[src/rtl/mem_port_arbiter_pkg.sv]
// Shared types and constants for the fetch/data unified memory port arbiter.
package mem_port_arbiter_pkg;

    localparam int unsigned ARB_MAX_LATENCY = 4;
    localparam int unsigned ADDR_W          = 32;
    localparam int unsigned DATA_W          = 32;
    localparam int unsigned BE_W            = 4;
    localparam int unsigned LAT_W           = $clog2(ARB_MAX_LATENCY + 1);

    typedef enum logic {OWN_IF, OWN_DM} arb_owner_type;

    typedef enum logic {ARB_IDLE, ARB_BUSY} arb_state_type;

    // Command presented to the memory macro on an issue cycle
    typedef struct packed {
        logic              we;
        logic [BE_W-1:0]   be;
        logic [ADDR_W-1:0] addr;
        logic [DATA_W-1:0] wdata;
    } mem_cmd_t;

    function automatic logic [ADDR_W-1:0] word_addr(input logic [ADDR_W-1:0] a);
        return {a[ADDR_W-1:2], 2'b00};
    endfunction

endpackage

[src/rtl/mem_port_arbiter_if.sv]
// Fetch, data and memory-macro signals of the arbiter; slave is the arbiter's view.
interface mem_port_arbiter_if;
    import mem_port_arbiter_pkg::*;

    logic              if_req;
    logic [ADDR_W-1:0] if_addr;
    logic              if_flush;
    logic              if_gnt;
    logic              if_rvalid;
    logic [DATA_W-1:0] if_rdata;

    logic              dm_req;
    logic              dm_we;
    logic [BE_W-1:0]   dm_be;
    logic [ADDR_W-1:0] dm_addr;
    logic [DATA_W-1:0] dm_wdata;
    logic              dm_gnt;
    logic              dm_rvalid;
    logic [DATA_W-1:0] dm_rdata;

    logic              mem_en;
    logic              mem_we;
    logic [BE_W-1:0]   mem_be;
    logic [ADDR_W-1:0] mem_addr;
    logic [DATA_W-1:0] mem_wdata;
    logic [DATA_W-1:0] mem_rdata;

    // Requesters plus memory macro
    modport master (
        output if_req, if_addr, if_flush,
        output dm_req, dm_we, dm_be, dm_addr, dm_wdata,
        output mem_rdata,
        input  if_gnt, if_rvalid, if_rdata,
        input  dm_gnt, dm_rvalid, dm_rdata,
        input  mem_en, mem_we, mem_be, mem_addr, mem_wdata
    );

    modport slave (
        input  if_req, if_addr, if_flush,
        input  dm_req, dm_we, dm_be, dm_addr, dm_wdata,
        input  mem_rdata,
        output if_gnt, if_rvalid, if_rdata,
        output dm_gnt, dm_rvalid, dm_rdata,
        output mem_en, mem_we, mem_be, mem_addr, mem_wdata
    );

endinterface

[src/rtl/mem_port_arbiter_starve_counter.sv]
// Saturating count of consecutive fetch arbitration losses; sat flags the limit.
module mem_port_arbiter_starve_counter #(
    parameter int unsigned MAX_STARVE = 3
) (
    input  logic clk,
    input  logic reset,
    input  logic inc,
    input  logic clr,
    output logic sat
);

    localparam int unsigned CNT_W = $clog2(MAX_STARVE + 1);

    logic [CNT_W-1:0] cnt_q;
    logic [CNT_W-1:0] cnt_d;

    // Clear wins over increment; increment stops at the limit
    always_comb begin
        cnt_d = cnt_q;
        if (clr) begin
            cnt_d = '0;
        end else if (inc && (cnt_q != CNT_W'(MAX_STARVE))) begin
            cnt_d = cnt_q + CNT_W'(1);
        end
    end

    always_ff @(posedge clk) begin
        if (reset) begin
            cnt_q <= '0;
            sat   <= 1'b0;
        end else begin
            cnt_q <= cnt_d;
            sat   <= (cnt_d == CNT_W'(MAX_STARVE));
        end
    end

endmodule

[src/rtl/mem_port_arbiter.sv]
// Shares one fixed-latency single-port memory between instruction fetch and data
// ports: data has priority, fetch wins after MAX_STARVE consecutive losses.
module mem_port_arbiter
    import mem_port_arbiter_pkg::*;
#(
    parameter int unsigned LATENCY    = 1,
    parameter int unsigned MAX_STARVE = 3
) (
    input  logic              clk,
    input  logic              reset,
    mem_port_arbiter_if.slave bus
);

    arb_state_type    state_q;
    arb_state_type    state_d;
    arb_owner_type    owner_q;
    arb_owner_type    owner_d;
    logic [LAT_W-1:0] lat_q;
    logic [LAT_W-1:0] lat_d;
    logic             kill_q;
    logic             kill_d;

    logic             resp;
    logic             issue_ok;
    logic             pick_if;
    logic             pick_dm;
    logic             starve_sat;
    logic             starve_inc;
    logic             starve_clr;

    logic             if_gnt_c;
    logic             dm_gnt_c;
    logic             if_rvalid_c;
    logic             dm_rvalid_c;
    mem_cmd_t         cmd_c;

    assign resp     = (state_q == ARB_BUSY) && (lat_q == LAT_W'(LATENCY));
    assign issue_ok = (state_q == ARB_IDLE) || resp;
    assign pick_if  = bus.if_req && (!bus.dm_req || starve_sat);
    assign pick_dm  = bus.dm_req && !pick_if;

    // Next state, response steering and issue mux
    always_comb begin
        state_d     = state_q;
        owner_d     = owner_q;
        lat_d       = lat_q;
        kill_d      = kill_q;
        if_gnt_c    = 1'b0;
        dm_gnt_c    = 1'b0;
        if_rvalid_c = 1'b0;
        dm_rvalid_c = 1'b0;
        cmd_c       = '0;

        case (state_q)
            ARB_BUSY: begin
                if (resp) begin
                    // A flush arriving on the response cycle still kills it
                    if_rvalid_c = (owner_q == OWN_IF) && !kill_q && !bus.if_flush;
                    dm_rvalid_c = (owner_q == OWN_DM);
                    state_d     = ARB_IDLE;
                    lat_d       = '0;
                    kill_d      = 1'b0;
                end else begin
                    lat_d = lat_q + LAT_W'(1);
                    if ((owner_q == OWN_IF) && bus.if_flush) begin
                        kill_d = 1'b1;
                    end
                end
            end
            default: begin
            end
        endcase

        if (issue_ok && (pick_if || pick_dm)) begin
            state_d = ARB_BUSY;
            lat_d   = LAT_W'(1);
            if (pick_if) begin
                if_gnt_c    = 1'b1;
                owner_d     = OWN_IF;
                cmd_c.we    = 1'b0;
                cmd_c.be    = '1;
                cmd_c.addr  = word_addr(bus.if_addr);
                cmd_c.wdata = '0;
            end else begin
                dm_gnt_c    = 1'b1;
                owner_d     = OWN_DM;
                cmd_c.we    = bus.dm_we;
                cmd_c.be    = bus.dm_be;
                cmd_c.addr  = word_addr(bus.dm_addr);
                cmd_c.wdata = bus.dm_wdata;
            end
        end

        if (reset) begin
            if_gnt_c    = 1'b0;
            dm_gnt_c    = 1'b0;
            if_rvalid_c = 1'b0;
            dm_rvalid_c = 1'b0;
            cmd_c       = '0;
        end
    end

    assign starve_clr = if_gnt_c || !bus.if_req;
    assign starve_inc = issue_ok && bus.if_req && dm_gnt_c;

    always_ff @(posedge clk) begin
        if (reset) begin
            state_q <= ARB_IDLE;
            owner_q <= OWN_IF;
            lat_q   <= '0;
            kill_q  <= 1'b0;
        end else begin
            state_q <= state_d;
            owner_q <= owner_d;
            lat_q   <= lat_d;
            kill_q  <= kill_d;
        end
    end

    mem_port_arbiter_starve_counter #(
        .MAX_STARVE (MAX_STARVE)
    ) u_starve (
        .clk   (clk),
        .reset (reset),
        .inc   (starve_inc),
        .clr   (starve_clr),
        .sat   (starve_sat)
    );

    assign bus.if_gnt    = if_gnt_c;
    assign bus.dm_gnt    = dm_gnt_c;
    assign bus.if_rvalid = if_rvalid_c;
    assign bus.dm_rvalid = dm_rvalid_c;
    assign bus.if_rdata  = if_rvalid_c ? bus.mem_rdata : '0;
    assign bus.dm_rdata  = dm_rvalid_c ? bus.mem_rdata : '0;
    assign bus.mem_en    = if_gnt_c || dm_gnt_c;
    assign bus.mem_we    = cmd_c.we;
    assign bus.mem_be    = cmd_c.be;
    assign bus.mem_addr  = cmd_c.addr;
    assign bus.mem_wdata = cmd_c.wdata;

endmodule

[src/flat_wrapper.sv]
// flat-port wrapper written by rule: the top's interface ports become plain ports
module mem_port_arbiter_flat import mem_port_arbiter_pkg::*;
#(
    parameter int unsigned LATENCY    = 1,
    parameter int unsigned MAX_STARVE = 3
)
  (clk, reset, bus_if_req, bus_if_addr, bus_if_flush, bus_dm_req, bus_dm_we, bus_dm_be, bus_dm_addr, bus_dm_wdata, bus_mem_rdata, bus_if_gnt, bus_if_rvalid, bus_if_rdata, bus_dm_gnt, bus_dm_rvalid, bus_dm_rdata, bus_mem_en, bus_mem_we, bus_mem_be, bus_mem_addr, bus_mem_wdata);
  mem_port_arbiter_if bus_i ();
  input  logic clk;
  input  logic reset;
  input wire logic [$bits(bus_i.if_req)-1:0] bus_if_req;
  input wire logic [$bits(bus_i.if_addr)-1:0] bus_if_addr;
  input wire logic [$bits(bus_i.if_flush)-1:0] bus_if_flush;
  input wire logic [$bits(bus_i.dm_req)-1:0] bus_dm_req;
  input wire logic [$bits(bus_i.dm_we)-1:0] bus_dm_we;
  input wire logic [$bits(bus_i.dm_be)-1:0] bus_dm_be;
  input wire logic [$bits(bus_i.dm_addr)-1:0] bus_dm_addr;
  input wire logic [$bits(bus_i.dm_wdata)-1:0] bus_dm_wdata;
  input wire logic [$bits(bus_i.mem_rdata)-1:0] bus_mem_rdata;
  output wire logic [$bits(bus_i.if_gnt)-1:0] bus_if_gnt;
  output wire logic [$bits(bus_i.if_rvalid)-1:0] bus_if_rvalid;
  output wire logic [$bits(bus_i.if_rdata)-1:0] bus_if_rdata;
  output wire logic [$bits(bus_i.dm_gnt)-1:0] bus_dm_gnt;
  output wire logic [$bits(bus_i.dm_rvalid)-1:0] bus_dm_rvalid;
  output wire logic [$bits(bus_i.dm_rdata)-1:0] bus_dm_rdata;
  output wire logic [$bits(bus_i.mem_en)-1:0] bus_mem_en;
  output wire logic [$bits(bus_i.mem_we)-1:0] bus_mem_we;
  output wire logic [$bits(bus_i.mem_be)-1:0] bus_mem_be;
  output wire logic [$bits(bus_i.mem_addr)-1:0] bus_mem_addr;
  output wire logic [$bits(bus_i.mem_wdata)-1:0] bus_mem_wdata;
  assign bus_i.if_req = bus_if_req;
  assign bus_i.if_addr = bus_if_addr;
  assign bus_i.if_flush = bus_if_flush;
  assign bus_i.dm_req = bus_dm_req;
  assign bus_i.dm_we = bus_dm_we;
  assign bus_i.dm_be = bus_dm_be;
  assign bus_i.dm_addr = bus_dm_addr;
  assign bus_i.dm_wdata = bus_dm_wdata;
  assign bus_i.mem_rdata = bus_mem_rdata;
  assign bus_if_gnt = bus_i.if_gnt;
  assign bus_if_rvalid = bus_i.if_rvalid;
  assign bus_if_rdata = bus_i.if_rdata;
  assign bus_dm_gnt = bus_i.dm_gnt;
  assign bus_dm_rvalid = bus_i.dm_rvalid;
  assign bus_dm_rdata = bus_i.dm_rdata;
  assign bus_mem_en = bus_i.mem_en;
  assign bus_mem_we = bus_i.mem_we;
  assign bus_mem_be = bus_i.mem_be;
  assign bus_mem_addr = bus_i.mem_addr;
  assign bus_mem_wdata = bus_i.mem_wdata;
  mem_port_arbiter #(.LATENCY(LATENCY), .MAX_STARVE(MAX_STARVE)) u_core (.clk(clk), .reset(reset), .bus(bus_i));
endmodule
[config.mk]
export PLATFORM = ihp-sg13g2
export DESIGN_NAME = mem_port_arbiter_flat
export DESIGN_NICKNAME = d
export VERILOG_FILES = /design/src/rtl/mem_port_arbiter_pkg.sv /design/src/rtl/mem_port_arbiter_if.sv /design/src/rtl/mem_port_arbiter_starve_counter.sv /design/src/rtl/mem_port_arbiter.sv /design/src/flat_wrapper.sv
export SDC_FILE = /design/constraint.sdc
export NUM_CORES = 1
export LEC_CHECK = 0
export CELL_PAD_IN_SITES_DETAIL_PLACEMENT = 0
export CELL_PAD_IN_SITES_GLOBAL_PLACEMENT = 2
export CORE_ASPECT_RATIO = 0.6
export CORE_UTILIZATION = 30
export DETAILED_ROUTE_END_ITERATION = 7
export DONT_BUFFER_PORTS = 1
export PLACE_DENSITY = 0.95
export SLEW_MARGIN = 30
export SYNTH_ARGS = -nofsm -noshare
export SYNTH_HDL_FRONTEND = slang
export SYNTH_SLANG_ARGS = --single-unit
[constraint.sdc]
create_clock -name clk -period 6.2 [get_ports clk]
set_clock_uncertainty 0.2 [all_clocks]
set_input_delay 1.86 -clock clk [delete_from_list [all_inputs] [get_ports clk]]
set_output_delay 1.86 -clock clk [all_outputs]
set_load 0.01 [all_outputs]
# == After elaboration in Yosys (flattened, before gate mapping) ==
# Cells that the tools add are included.
# totals
reg_bits,9
output_inout_bits,138
# op_classes
add_sub_neg,2
n_mux,27
bitwise,2
n_eq_ne,3
reduce_logical,24
# op_table
operator,n
$mux 69,3
$mux 32,2
$mux 1,19
$logic_and 1x1->1,10
$logic_not 1->1,5
$logic_or 1x1->1,5
$mux 2,2
$reduce_bool 2->1,2
$add 3x1->3 const B,1
$eq 3x1->1 const B,1
$mux 3,1
$add 2x1->2 const B,1
$eq 2x2->1 const B,1
$ne 2x2->1 const B,1
$not 1->1,2
$reduce_and 2->1,1
$reduce_or 2->1,1

# == Longest topological paths before layout ==
# Gate-level depths: netlist of the first run.
# depth
ltp_word,14
ltp_mapped,8
depth_no_buf,4

# == By module ==
# Synthesis of the first run repeated with hierarchy kept, for this count alone.
# unflattened
cells_unflattened,372
hier_area_um2,4497.9
# by_module_without_submodules
mod,cells_per_inst,instances,area_each_um2
mem_port_arbiter,361,1,4267.5
mem_port_arbiter_starve_counter,11,1,230.4

# == Worst setup path before layout of the first run ==
# Ideal clock, no wire load.
# synth_timing
kind,input port to output port
start,in bus_dm_req
end,out bus_mem_addr[18]
slack_ns,1.478
path_stages,8
required_ns,4.140
t_arrival_ns,2.662
path_cell_list,buf_1 -> nand2b_1 -> buf_2 -> and2_1 -> buf_1 -> buf_1 -> a21oi_1 -> nor2_1
# synth_between
elab_chain_cells,9
word_cells_on_any_way,10
# synth_rtl
element,line,text
"start, declared",flat_wrapper.sv:14,input wire logic [$bits(bus_i.dm_req)-1:0] bus_dm_req;
$logic_not 1->1,mem_port_arbiter.sv:39,assign pick_if = bus.if_req && (!bus.dm_req || starve_sat);
$logic_or 1x1->1,mem_port_arbiter.sv:39,
$logic_and 1x1->1,mem_port_arbiter.sv:39,
$logic_not 1->1,mem_port_arbiter.sv:40,assign pick_dm = bus.dm_req && !pick_if;
$logic_and 1x1->1,mem_port_arbiter.sv:40,
$logic_or 1x1->1,mem_port_arbiter.sv:74,if (issue_ok && (pick_if || pick_dm)) begin
$logic_and 1x1->1,mem_port_arbiter.sv:74,
$mux 69 *,mem_port_arbiter.sv:74,
$mux 69 *,mem_port_arbiter.sv:94,if (reset) begin
"end, declared",flat_wrapper.sv:29,output wire logic [$bits(bus_i.mem_addr)-1:0] bus_mem_addr;
# Mark *: on every way between the ends. The rest lies on a longest branch, timed or not.

# == Worst setup path after layout of the first run ==
# layout_timing
start,in reset
end,out bus_mem_wdata[10]
# layout_between
elab_chain_cells,1
# layout_rtl
element,line,text
"start, declared",flat_wrapper.sv:10,input logic reset;
$mux 69,mem_port_arbiter.sv:94,
"end, declared",flat_wrapper.sv:30,output wire logic [$bits(bus_i.mem_wdata)-1:0] bus_mem_wdata;
# Every way passes these cells.

==> summary.txt, run 1 <==
Max_cap viols = 0
Detailed Route WL = 11600 microns
Hpwl dp = 10300 microns
Cell Count, Final, Fillers Out = 323
Footprint of the multi-input gates = 2390 sq um
Clock slew at reported path FFs = 0.04 ns
Initial antenna violation count = 0
FP Rows = 20
# DRC = 0
Post-layout nets = 462
Critical Path Fanout Max = 8
Busiest grt layer = Metal2
Slew headroom = 87.6%
Worst path depth = 7
H-tree levels = 1
Metal4 usage = 0%
Final min period = 5.14 ns
Worst path max stage delay = 0.24 ns
Layout fillers = 711
Max-fanout violation count = 0
Worst Path Buf+Inv = 4
Via density = 6.42
Final Hold Fails = 0
Unrepaired setup endpoints after global routing = no
Share of cells above drive strength 1 = 1.24%
Yosys top cell by area = and2_1
Cell variety after synth = 24
Register bit total from synthesis = 9
Die height = 114 microns
Synth top area share = 28.5%
Die width = 167 microns
GRT Metal3 Usage = 12.2%
Root buffer cell = buf_4
Largest net degree at the start of global routing = 66
CTS Hold Bufs = 0
Antenna Violating Nets Remaining = 0
Metal2 GRT Util = 18.1%
Metal2 Wirelength = 6130 microns
Synth area leaders = and2_1 29%, a21oi_1 18%, dfrbpq_1 14%
Status = completed
Post-CTS setup buffers = 0
CTS sink count = 9
Grt ovf = 0
Seq/Total Area, Yosys = 14.0%
Slew Limit Fails = 0
Global Route Usage Sum = 7.36%
Vias in the first global route = 1990
TritonRoute pass-1 iters = 4
F_max = 195 MHz
Worst reg-to-reg path cell count = 4
Starting Density = 31.6%
Synth Warn # = 1
WL Metal3 = 5290 microns
Mapped Avg Cell Area = 9.86 sq um
FF+latch area = 441 sq um
Maximum vdd ir drop = 569 uV
Syn Inst Count = 319
CP top delay family = buffers and inverters
Inst Count DP = 319
Die area = 19100 sq um
Number of I/O port buffers = 0
ANT cells = 0
Worst r2r src = u_core.lat_q[0]$_SDFFE_PP0P_
Hold Path Class = register to register
Clock insertion delay at the later pin of the skew report = 0.17 ns
CP Data Required Time = 4.14 ns
Clock Path Buffers = 2
RR Endpoint = u_core.u_starve.sat$_SDFF_PP0_
WL Metal4 = 120 microns
Crit Path Class = input pin to output port
Num CTS Buffers = 3
Core area = 9940 sq um
Hold Path End = u_core.kill_q$_SDFFE_PP0P_
First DRT Iteration DRCs = 107
CP cell instances = inv_1 -> a22oi_1 -> nor2_1 -> buf_1 -> buf_1 -> buf_1 -> and2_1
CP max stage cell = nor2_1
Total number of vias = 2074
Worst Setup Start Kind = input pin
Crit. End Element = output port
R2R Setup Slk = 4.94 ns
Final Setup Violations = 0
Tightest Pin Transition = 0.310 ns
RD Place Congestion = 0.766
Setup_tns = 0 ns
Period utilisation layout = 82.9%
TAP cells = 0
Worst Min Path Start = u_core.kill_q$_SDFFE_PP0P_
Cell mode on critical path = buf_1
Post_cts resized = 0
Pwr Density = 54.0 nW/um^2
CTS tree = built
Mapped Area = 3150 sq um
Worst hold path stage count = 2
Area delta synth->final = 1.27%
Number of I/O pins = 276
CP Data Arrival Time = 3.08 ns
First-pass GRT wire length = 15800 microns
P_leak = 424 nW
Wire per inst = 35.8 microns
==> through the flow <==
step / setup slack, ns / total power [W] / hold slack [ns] / instance area (sq um) / util [%]
final: 1.06 / 0.000172 / 0.0965 / 3190 / 32.0
after global routing: 0.896 / 0.000182 / 0.119 / 3190 / 32.0
after CTS: 1.05 / 0.000173 / 0.102 / 3190 / 32.0
after detailed placement: 1.05 / 0.000141 / 0.0900 / 3140 / 31.6
after global placement: 1.10 / 0.000140 / 0.0843 / 3140 / 31.6
after floorplan: 1.48 / 0.000134 / 0.0680 / 3210 / -
==> sequential cells by signal, indices dropped and copies added, names as in the netlist <==
name,flops
u_core.state_q,1
u_core.u_starve.sat,1
u_core.owner_q,1
u_core.kill_q,1
u_core.lat_q,3
u_core.u_starve.cnt_q,2
==> synthesized netlist by cell type (all sizes together) <==
cell    instances
a21o            1
a21oi          64
a221oi          2
a22oi           1
and2           99
and3            4
buf            35
dfrbpq          9
inv             7
nand2           6
nand2b          1
nand3           3
nand4           2
nor2           42
nor2b           2
nor3            2
nor4            1
o21ai          32
or2             1
or4             1
tiehi           1
tielo           1
xnor2           2
==> how the worst max path moves through the flow <==
stage / end / from / slack [ns]
floorplan: bus_mem_addr[18] / bus_dm_req / 1.48
global placement: bus_mem_wdata[12] / reset / 1.10
detailed placement: bus_mem_wdata[10] / reset / 1.05
CTS: bus_mem_wdata[10] / reset / 1.05
global route: bus_mem_wdata[12] / reset / 0.90
finish: bus_mem_wdata[10] / reset / 1.06
==> metal layers <==
| metal | up-vias | part of all wire [%] |
|---|---|---|
| Metal4 | 2 | 1.0 |
| Metal5 | - | 0.16 |
| Metal2 | 1002 | 53 |
| Metal3 | 26 | 46 |
| Metal1 | 1044 | - |
==> cell families after synthesis <==
family	synth area share, %
AO/OA/AOI/OAI	29.4
buffers and inverters	9.57
flip-flops	14.0
XOR/XNOR	0.923
AND/OR/NAND/NOR	45.7
other	0.461
==> worst register-to-register path, delay by kind of cell (launching register included) <==
kind / cells / stage delay, ns
flops: 1 / 0.23
compound gates: 2 / 0.39
simple gates: 2 / 0.32
==> placed cells by master, fill, tap and decap left out, types with 2 or more instances in the layout <==
cell	count
and2_1	99
a21oi_1	64
nor2_1	42
o21ai_1	32
buf_1	26
dfrbpq_1	9
tiehi	9
inv_1	8
nand2_1	6
and3_1	4
nand3_1	3
buf_4	3
nor2b_1	2
nand4_1	2
xnor2_1	2
a221oi_1	2
nor3_1	2
tielo	2
==> report_power, final <==
group	total, W	internal (W)	switching (W)
logic	0.0000576	0.0000181	0.0000394
registers	0.0000826	0.0000810	0.00000159
clock network	0.0000318	0.0000182	0.0000132
total	0.000172	0.000117	0.0000542
==> area by class of cell <==
cell class,instances,share of cell area (%)
multi-input cells,266,75.0
flip-flops and latches,9,13.8
repair buffers,26,5.92
tie cells,11,2.51
clock buffers,3,1.37
inverters,7,1.20
clock inverters,1,0.171
Note: power is estimated with default switching activity, not from simulation.
==> run 2, diff against run 1 <==
--- a/config.mk
+++ b/config.mk
@@ -8,10 +8,10 @@
 export CELL_PAD_IN_SITES_DETAIL_PLACEMENT = 0
 export CELL_PAD_IN_SITES_GLOBAL_PLACEMENT = 2
 export CORE_ASPECT_RATIO = 0.6
-export CORE_UTILIZATION = 30
+export CORE_UTILIZATION = 25
 export DETAILED_ROUTE_END_ITERATION = 7
 export DONT_BUFFER_PORTS = 1
-export PLACE_DENSITY = 0.95
+export PLACE_DENSITY = 0.9
 export SLEW_MARGIN = 30
 export SYNTH_ARGS = -nofsm -noshare
 export SYNTH_HDL_FRONTEND = slang
==> constraint.sdc (replaced) <==
create_clock -name clk -period 4.3 [get_ports clk]
set_clock_uncertainty 0.2 [all_clocks]
set_input_delay 1.29 -clock clk [delete_from_list [all_inputs] [get_ports clk]]
set_output_delay 1.29 -clock clk [all_outputs]
set_load 0.01 [all_outputs]
==> run 2 against run 1 <==
  * Die area increased by 15%
  * Global-route usage down 1.1 points
  * Critical path depth down 1
  * Sequential power up 44%
  * Register-to-register slack got worse by 1.9 ns
  * Routed wire length up 1.3%
  * Largest cell class unchanged
==> summary.txt, run 2 (synthesis results as in run 1) <==
Period utilisation layout = 89.5%
Footprint of the multi-input gates = 2390 sq um (unchanged)
Crit Path Class = input pin to output port (unchanged)
Commonest non-fill, non-tap cell in the layout = and2_1 (unchanged)
Area delta synth->final = 2.60% (was 1.27%)
Final min period = 3.85 ns
H-tree levels = 1 (unchanged)
Status = completed (unchanged)
CP cell instances = inv_1 -> nand4_1 -> nor2_1 -> buf_1 -> buf_1 -> and2_1 (was inv_1 -> a22oi_1 -> nor2_1 -> buf_1 -> buf_1 -> buf_1 -> and2_1)
Pwr Density = 85.8 nW/um^2 (was 54.0 nW/um^2)
Vias in the first global route = 2010 (was 1990)
Critical Path Fanout Max = 8 (unchanged)
Final Setup Violations = 0 (unchanged)
Die area = 21900 sq um (was 19100 sq um)
Crit. End Element = output port (unchanged)
Wire per inst = 36.0 microns (was 35.8 microns)
CP Data Required Time = 2.81 ns (was 4.14 ns)
Worst path max stage delay = 0.24 ns (about the same)
Detailed Route WL = 11700 microns (was 11600 microns)
Largest register FFs = 3 (unchanged)
Via density = 6.45 (was 6.42)
Starting Density = 26.2% (was 31.6%)
Post-layout power = 0.000277 W (was 0.000172 W)
Global Route Usage Sum = 6.29% (was 7.36%)
Cell mode on critical path = buf_1 (unchanged)
Clock Path Buffers = 2 (unchanged)
Layout fillers = 868 (was 711)
P_leak = 554 nW (was 424 nW)
Initial antenna violation count = 0 (unchanged)
Post-Place Worst Slack = 0.445 ns (was 1.05 ns)
CTS Hold Bufs = 0 (unchanged)
Total number of vias = 2095 (was 2074)
Maximum vdd ir drop = 843 uV (was 569 uV)
Final Worst Setup Slack = 0.453 ns (was 1.06 ns)
CP top delay family = simple AND/OR/NAND/NOR gates (was buffers and inverters)
Hpwl dp = 10500 microns (was 10300 microns)
FF+latch area = 441 sq um (unchanged)
Post-CTS setup buffers = 0 (unchanged)
Top reg by flops = u_core.lat_q (unchanged)
Post-layout instance area = 3230 sq um (was 3190 sq um)
Max_cap viols = 0 (unchanged)
TritonRoute pass-1 iters = 4 (unchanged)
Slew headroom = 89.4% (was 87.6%)
Die height = 122 microns (was 114 microns)
CP Data Arrival Time = 2.36 ns (was 3.08 ns)
FP Rows = 22 (was 20)
RD Place Congestion = 0.665 (was 0.766)
Post_cts resized = 0 (unchanged)
CTS sink count = 9 (unchanged)
Clock insertion delay at the later pin of the skew report = 0.12 ns (was 0.17 ns)
Max-fanout violation count = 0 (unchanged)
Setup_tns = 0 ns (unchanged)
Core area = 12000 sq um (was 9940 sq um)
Final Hold Fails = 0 (unchanged)
Share of cells above drive strength 1 = 1.23% (was 1.24%)
Placed Area = 3150 sq um (was 3140 sq um)
Grt ovf = 0 (unchanged)
Finished Core Util = 26.9% (was 32.0%)
Unrepaired setup endpoints after global routing = no (unchanged)
CP max stage cell = nor2_1 (unchanged)
Num CTS Buffers = 3 (unchanged)
ANT cells = 0 (unchanged)
Post-layout nets = 464 (was 462)
Slew Limit Fails = 0 (unchanged)
Number of I/O port buffers = 0 (unchanged)
Most frequent cells in the layout = 99 x and2_1, 64 x a21oi_1, 42 x nor2_1 (unchanged)
Hold Path Class = register to register (unchanged)
Largest net degree at the start of global routing = 66 (unchanged)
Largest registers = u_core.lat_q (3), u_core.u_starve.cnt_q (2) (unchanged)
Tightest Pin Transition = 0.265 ns (was 0.310 ns)
# DRC = 0 (unchanged)
First DRT Iteration DRCs = 126 (was 107)
Worst Path Buf+Inv = 3 (was 4)
First-pass GRT wire length = 15600 microns (was 15800 microns)
Root buffer cell = buf_8 (was buf_4)
Worst Setup Start Kind = input pin (unchanged)
Antenna Violating Nets Remaining = 0 (unchanged)
CTS tree = built (unchanged)
Number of I/O pins = 276 (unchanged)
F_max = 260 MHz
Clock slew at reported path FFs = 0.02 ns (was 0.04 ns)
TAP cells = 0 (unchanged)
Die width = 180 microns (was 167 microns)
-- run 2: cell types whose count changed in the layout (fill, tap and decap cells not counted), sizes merged --
| cell | before | now |
|---|---|---|
| buf | 29 | 31 |
-- run 2: power breakdown --
group,internal (W),switching (W)
logic,0.0000265,0.0000566
clock network,0.0000519,0.0000220
registers,0.000117,0.00000223
total,0.000196,0.0000809
-- run 2: worst paths after layout --
check	startpoint	to	slack, ns	cells past startpoint
setup reg to reg	u_core.lat_q[0]$_SDFFE_PP0P_	u_core.u_starve.cnt_q[0]$_SDFF_PP0_	3.06	5
hold / removal	u_core.kill_q$_SDFFE_PP0P_	u_core.kill_q$_SDFFE_PP0P_	0.09	2
hold reg to reg	u_core.kill_q$_SDFFE_PP0P_	u_core.kill_q$_SDFFE_PP0P_	0.09	2
setup / recovery	reset	bus_dm_rdata[28]	0.45	6
-- run 2: final cells by class --
class | count | share of cell area [%]
timing repair buffer | 28 | 6.30
tie | 11 | 2.47
inverter | 7 | 1.18
clock inverter | 1 | 0.169
multi-input combinational | 266 | 74.0
clock buffer | 3 | 2.19
sequential | 9 | 13.7
-- run 2: worst min-delay path, stage by stage (launching register included) --
cell and delay [ns]:
dfrbpq_1 0.18, a21oi_1 0.05, nor3_1 0.03
-- run 2: layer usage --
layer   GRT usage, %  part of all wire, %  up-vias  wire length (microns)
Metal2          15.9                   56      988                   6610
Metal4             0                  1.7        0                    200
Metal1             -                    -     1047                      -
Metal3          9.99                   42       60                   4910
Metal5             0                    0        -                      0
-- run 2: through the flow --
stage / hold WS, ns / std cells
2_1_floorplan: 0.0680 / 328
3_3_place_gp: 0.0810 / 321
3_5_place_dp: 0.0889 / 321
4_1_cts: 0.0956 / 325
5_1_grt: 0.107 / 325
6_report: 0.0946 / 325
==> run 3, diff against run 2 <==
--- a/config.mk
+++ b/config.mk
@@ -8,10 +8,10 @@
 export CELL_PAD_IN_SITES_DETAIL_PLACEMENT = 0
 export CELL_PAD_IN_SITES_GLOBAL_PLACEMENT = 2
 export CORE_ASPECT_RATIO = 0.6
-export CORE_UTILIZATION = 25
+export CORE_UTILIZATION = 30
 export DETAILED_ROUTE_END_ITERATION = 7
 export DONT_BUFFER_PORTS = 1
-export PLACE_DENSITY = 0.9
+export PLACE_DENSITY = 0.95
 export SLEW_MARGIN = 30
 export SYNTH_ARGS = -nofsm -noshare
 export SYNTH_HDL_FRONTEND = slang
==> constraint.sdc (replaced) <==
create_clock -name clk -period 4.7 [get_ports clk]
set_clock_uncertainty 0.2 [all_clocks]
set_input_delay 1.41 -clock clk [delete_from_list [all_inputs] [get_ports clk]]
set_output_delay 1.41 -clock clk [all_outputs]
set_load 0.01 [all_outputs]
==> run 3 against run 2 <==
  * Non-clock buffer count stayed put
  * Flip-flop and latch count stayed put
  * Sequential share of layout area is 0.12 points higher
  * Critical path depth stayed put
  * Worst hold slack better by 0.0034 ns
  * Global-route usage is 1.1 points higher
  * Setup slack better by 0.15 ns
  * Sequential power is 8% lower
  * Total power is 18% lower
  * Final cell count stayed put
  * Critical endpoint is now bus_dm_rdata[13]
  * Highest routed layer is now Metal5
==> summary.txt, run 3 (synthesis results as in run 1) <==
Max_cap viols = 0 (unchanged)
Largest registers = u_core.lat_q (3), u_core.u_starve.cnt_q (2) (unchanged)
Clock Path Buffers = 2 (unchanged)
Initial antenna violation count = 0 (unchanged)
RD Place Congestion = 0.760 (was 0.665)
Number of I/O pins = 276 (unchanged)
Post-layout instance area = 3200 sq um (was 3230 sq um)
Slew headroom = 90.6% (was 89.4%)
First DRT Iteration DRCs = 104 (was 126)
Final min period = 4.10 ns
Starting Density = 31.6% (was 26.2%)
P_leak = 427 nW (was 554 nW)
Post_cts resized = 0 (unchanged)
Seq pwr share = 48.1% (was 43.1%)
Via density = 6.20 (was 6.45)
Hpwl dp = 10300 microns (was 10500 microns)
Global Route Usage Sum = 7.41% (was 6.29%)
CP Data Required Time = 3.09 ns (was 2.81 ns)
Core area = 9940 sq um (was 12000 sq um)
# DRC = 0 (unchanged)
CP Data Arrival Time = 2.49 ns (was 2.36 ns)
Final Setup Violations = 0 (unchanged)
Period utilisation layout = 87.3%
Slew Limit Fails = 0 (unchanged)
Antenna Violating Nets Remaining = 0 (unchanged)
Worst Setup Start Kind = input pin (unchanged)
Finished Core Util = 32.2% (was 26.9%)
Clock insertion delay at the later pin of the skew report = 0.17 ns (was 0.12 ns)
Setup_tns = 0 ns (unchanged)
Pwr Density = 70.8 nW/um^2 (was 85.8 nW/um^2)
Critical Path Fanout Max = 8 (unchanged)
Largest net degree at the start of global routing = 66 (unchanged)
Wire per inst = 35.4 microns (was 36.0 microns)
Hold_ws = 0.0980 ns (was 0.0946 ns)
Hold Path Class = register to register (unchanged)
Die height = 114 microns (was 122 microns)
Die area = 19100 sq um (was 21900 sq um)
CTS sink count = 9 (unchanged)
Area delta synth->final = 1.73% (was 2.60%)
Most frequent cells in the layout = 99 x and2_1, 64 x a21oi_1, 42 x nor2_1 (unchanged)
First-pass GRT wire length = 16000 microns (was 15600 microns)
Num CTS Buffers = 3 (unchanged)
Post-layout nets = 464 (unchanged)
Top reg by flops = u_core.lat_q (unchanged)
Grt ovf = 0 (unchanged)
Die width = 167 microns (was 180 microns)
Maximum vdd ir drop = 268 uV (was 843 uV)
Post-layout power = 0.000227 W (was 0.000277 W)
Post-CTS setup buffers = 0 (unchanged)
CTS Hold Bufs = 0 (unchanged)
Switching Share = 31.4% (was 29.2%)
Max-fanout violation count = 0 (unchanged)
Detailed Route WL = 11500 microns (was 11700 microns)
Tightest Pin Transition = 0.236 ns (was 0.265 ns)
Largest register FFs = 3 (unchanged)
Logic pwr share = 33.5% (was 30.0%)
Clock slew at reported path FFs = 0.04 ns (was 0.02 ns)
TAP cells = 0 (unchanged)
ANT cells = 0 (unchanged)
Status = completed (unchanged)
H-tree levels = 1 (unchanged)
Root buffer cell = buf_4 (was buf_8)
FP Rows = 20 (was 22)
Commonest non-fill, non-tap cell in the layout = and2_1 (unchanged)
Final Hold Fails = 0 (unchanged)
CTS tree = built (unchanged)
Vias in the first global route = 1993 (was 2010)
Total number of vias = 2015 (was 2095)
F_max = 244 MHz
Unrepaired setup endpoints after global routing = no (unchanged)
Number of I/O port buffers = 0 (unchanged)
TritonRoute pass-1 iters = 4 (unchanged)
Placed Area = 3150 sq um (unchanged)
Net Switching = 0.0000711 W (was 0.0000809 W)
Share of cells above drive strength 1 = 1.23% (unchanged)
Crit. End Element = output port (unchanged)
Crit Path Class = input pin to output port (unchanged)
Clk pwr share = 18.5% (was 26.9%)
Pint = 0.000155 W (was 0.000196 W)
[run 3: path summary, 6_finish.rpt]
check / from / end / slack (ns) / cells past startpoint
min reg2reg: u_core.u_starve.cnt_q[1]$_SDFF_PP0_ / u_core.u_starve.sat$_SDFF_PP0_ / 0.1 / 1
max: reset / bus_dm_rdata[13] / 0.60 / 6
min: u_core.u_starve.cnt_q[1]$_SDFF_PP0_ / u_core.u_starve.sat$_SDFF_PP0_ / 0.1 / 1
max reg2reg: u_core.u_starve.sat$_SDFF_PP0_ / u_core.owner_q$_SDFFE_PP0P_ / 3.41 / 5
[run 3: layout make-up]
cell class / instances / area (sq um)
Sequential cell: 9 / 441
Tie cell: 11 / 79.8
Multi-Input combinational cell: 266 / 2390
Clock inverter: 1 / 5.44
Timing Repair Buffer: 28 / 203
Clock buffer: 3 / 43.5
Inverter: 7 / 38.1
Fill cell: 700 / 6740
[run 3: per-layer routing]
layer | vias up | global-route usage [%] | routed length (microns)
Metal3 | 32 | 11.9 | 5080
Metal5 | - | 0 | 24
Metal2 | 929 | 18.8 | 6290
Metal4 | 4 | 0 | 108
Metal1 | 1050 | - | -
[run 3: per-stage QoR]
stage | cells | worst slack [ns]
after global routing | 325 | 0.436
after detailed placement | 321 | 0.582
after floorplan | 328 | 0.878
after global placement | 321 | 0.614
final | 325 | 0.599
after CTS | 325 | 0.583
[run 3: power groups by stage]
stage	Clock, W	Sequential (W)	Combinational (W)
2_1_floorplan	0	0.000110	0.0000671
3_3_place_gp	0	0.000110	0.0000751
3_5_place_dp	0	0.000110	0.0000763
4_1_cts	0.0000439	0.000109	0.0000767
5_1_grt	0.0000481	0.000109	0.0000853
6_report	0.0000419	0.000109	0.0000758
[run 3: critical path, stage by stage]
cell and delay (ns):
inv_1 0.09, nand4_1 0.22, nor2_1 0.26, buf_1 0.20, buf_1 0.17, and2_1 0.15
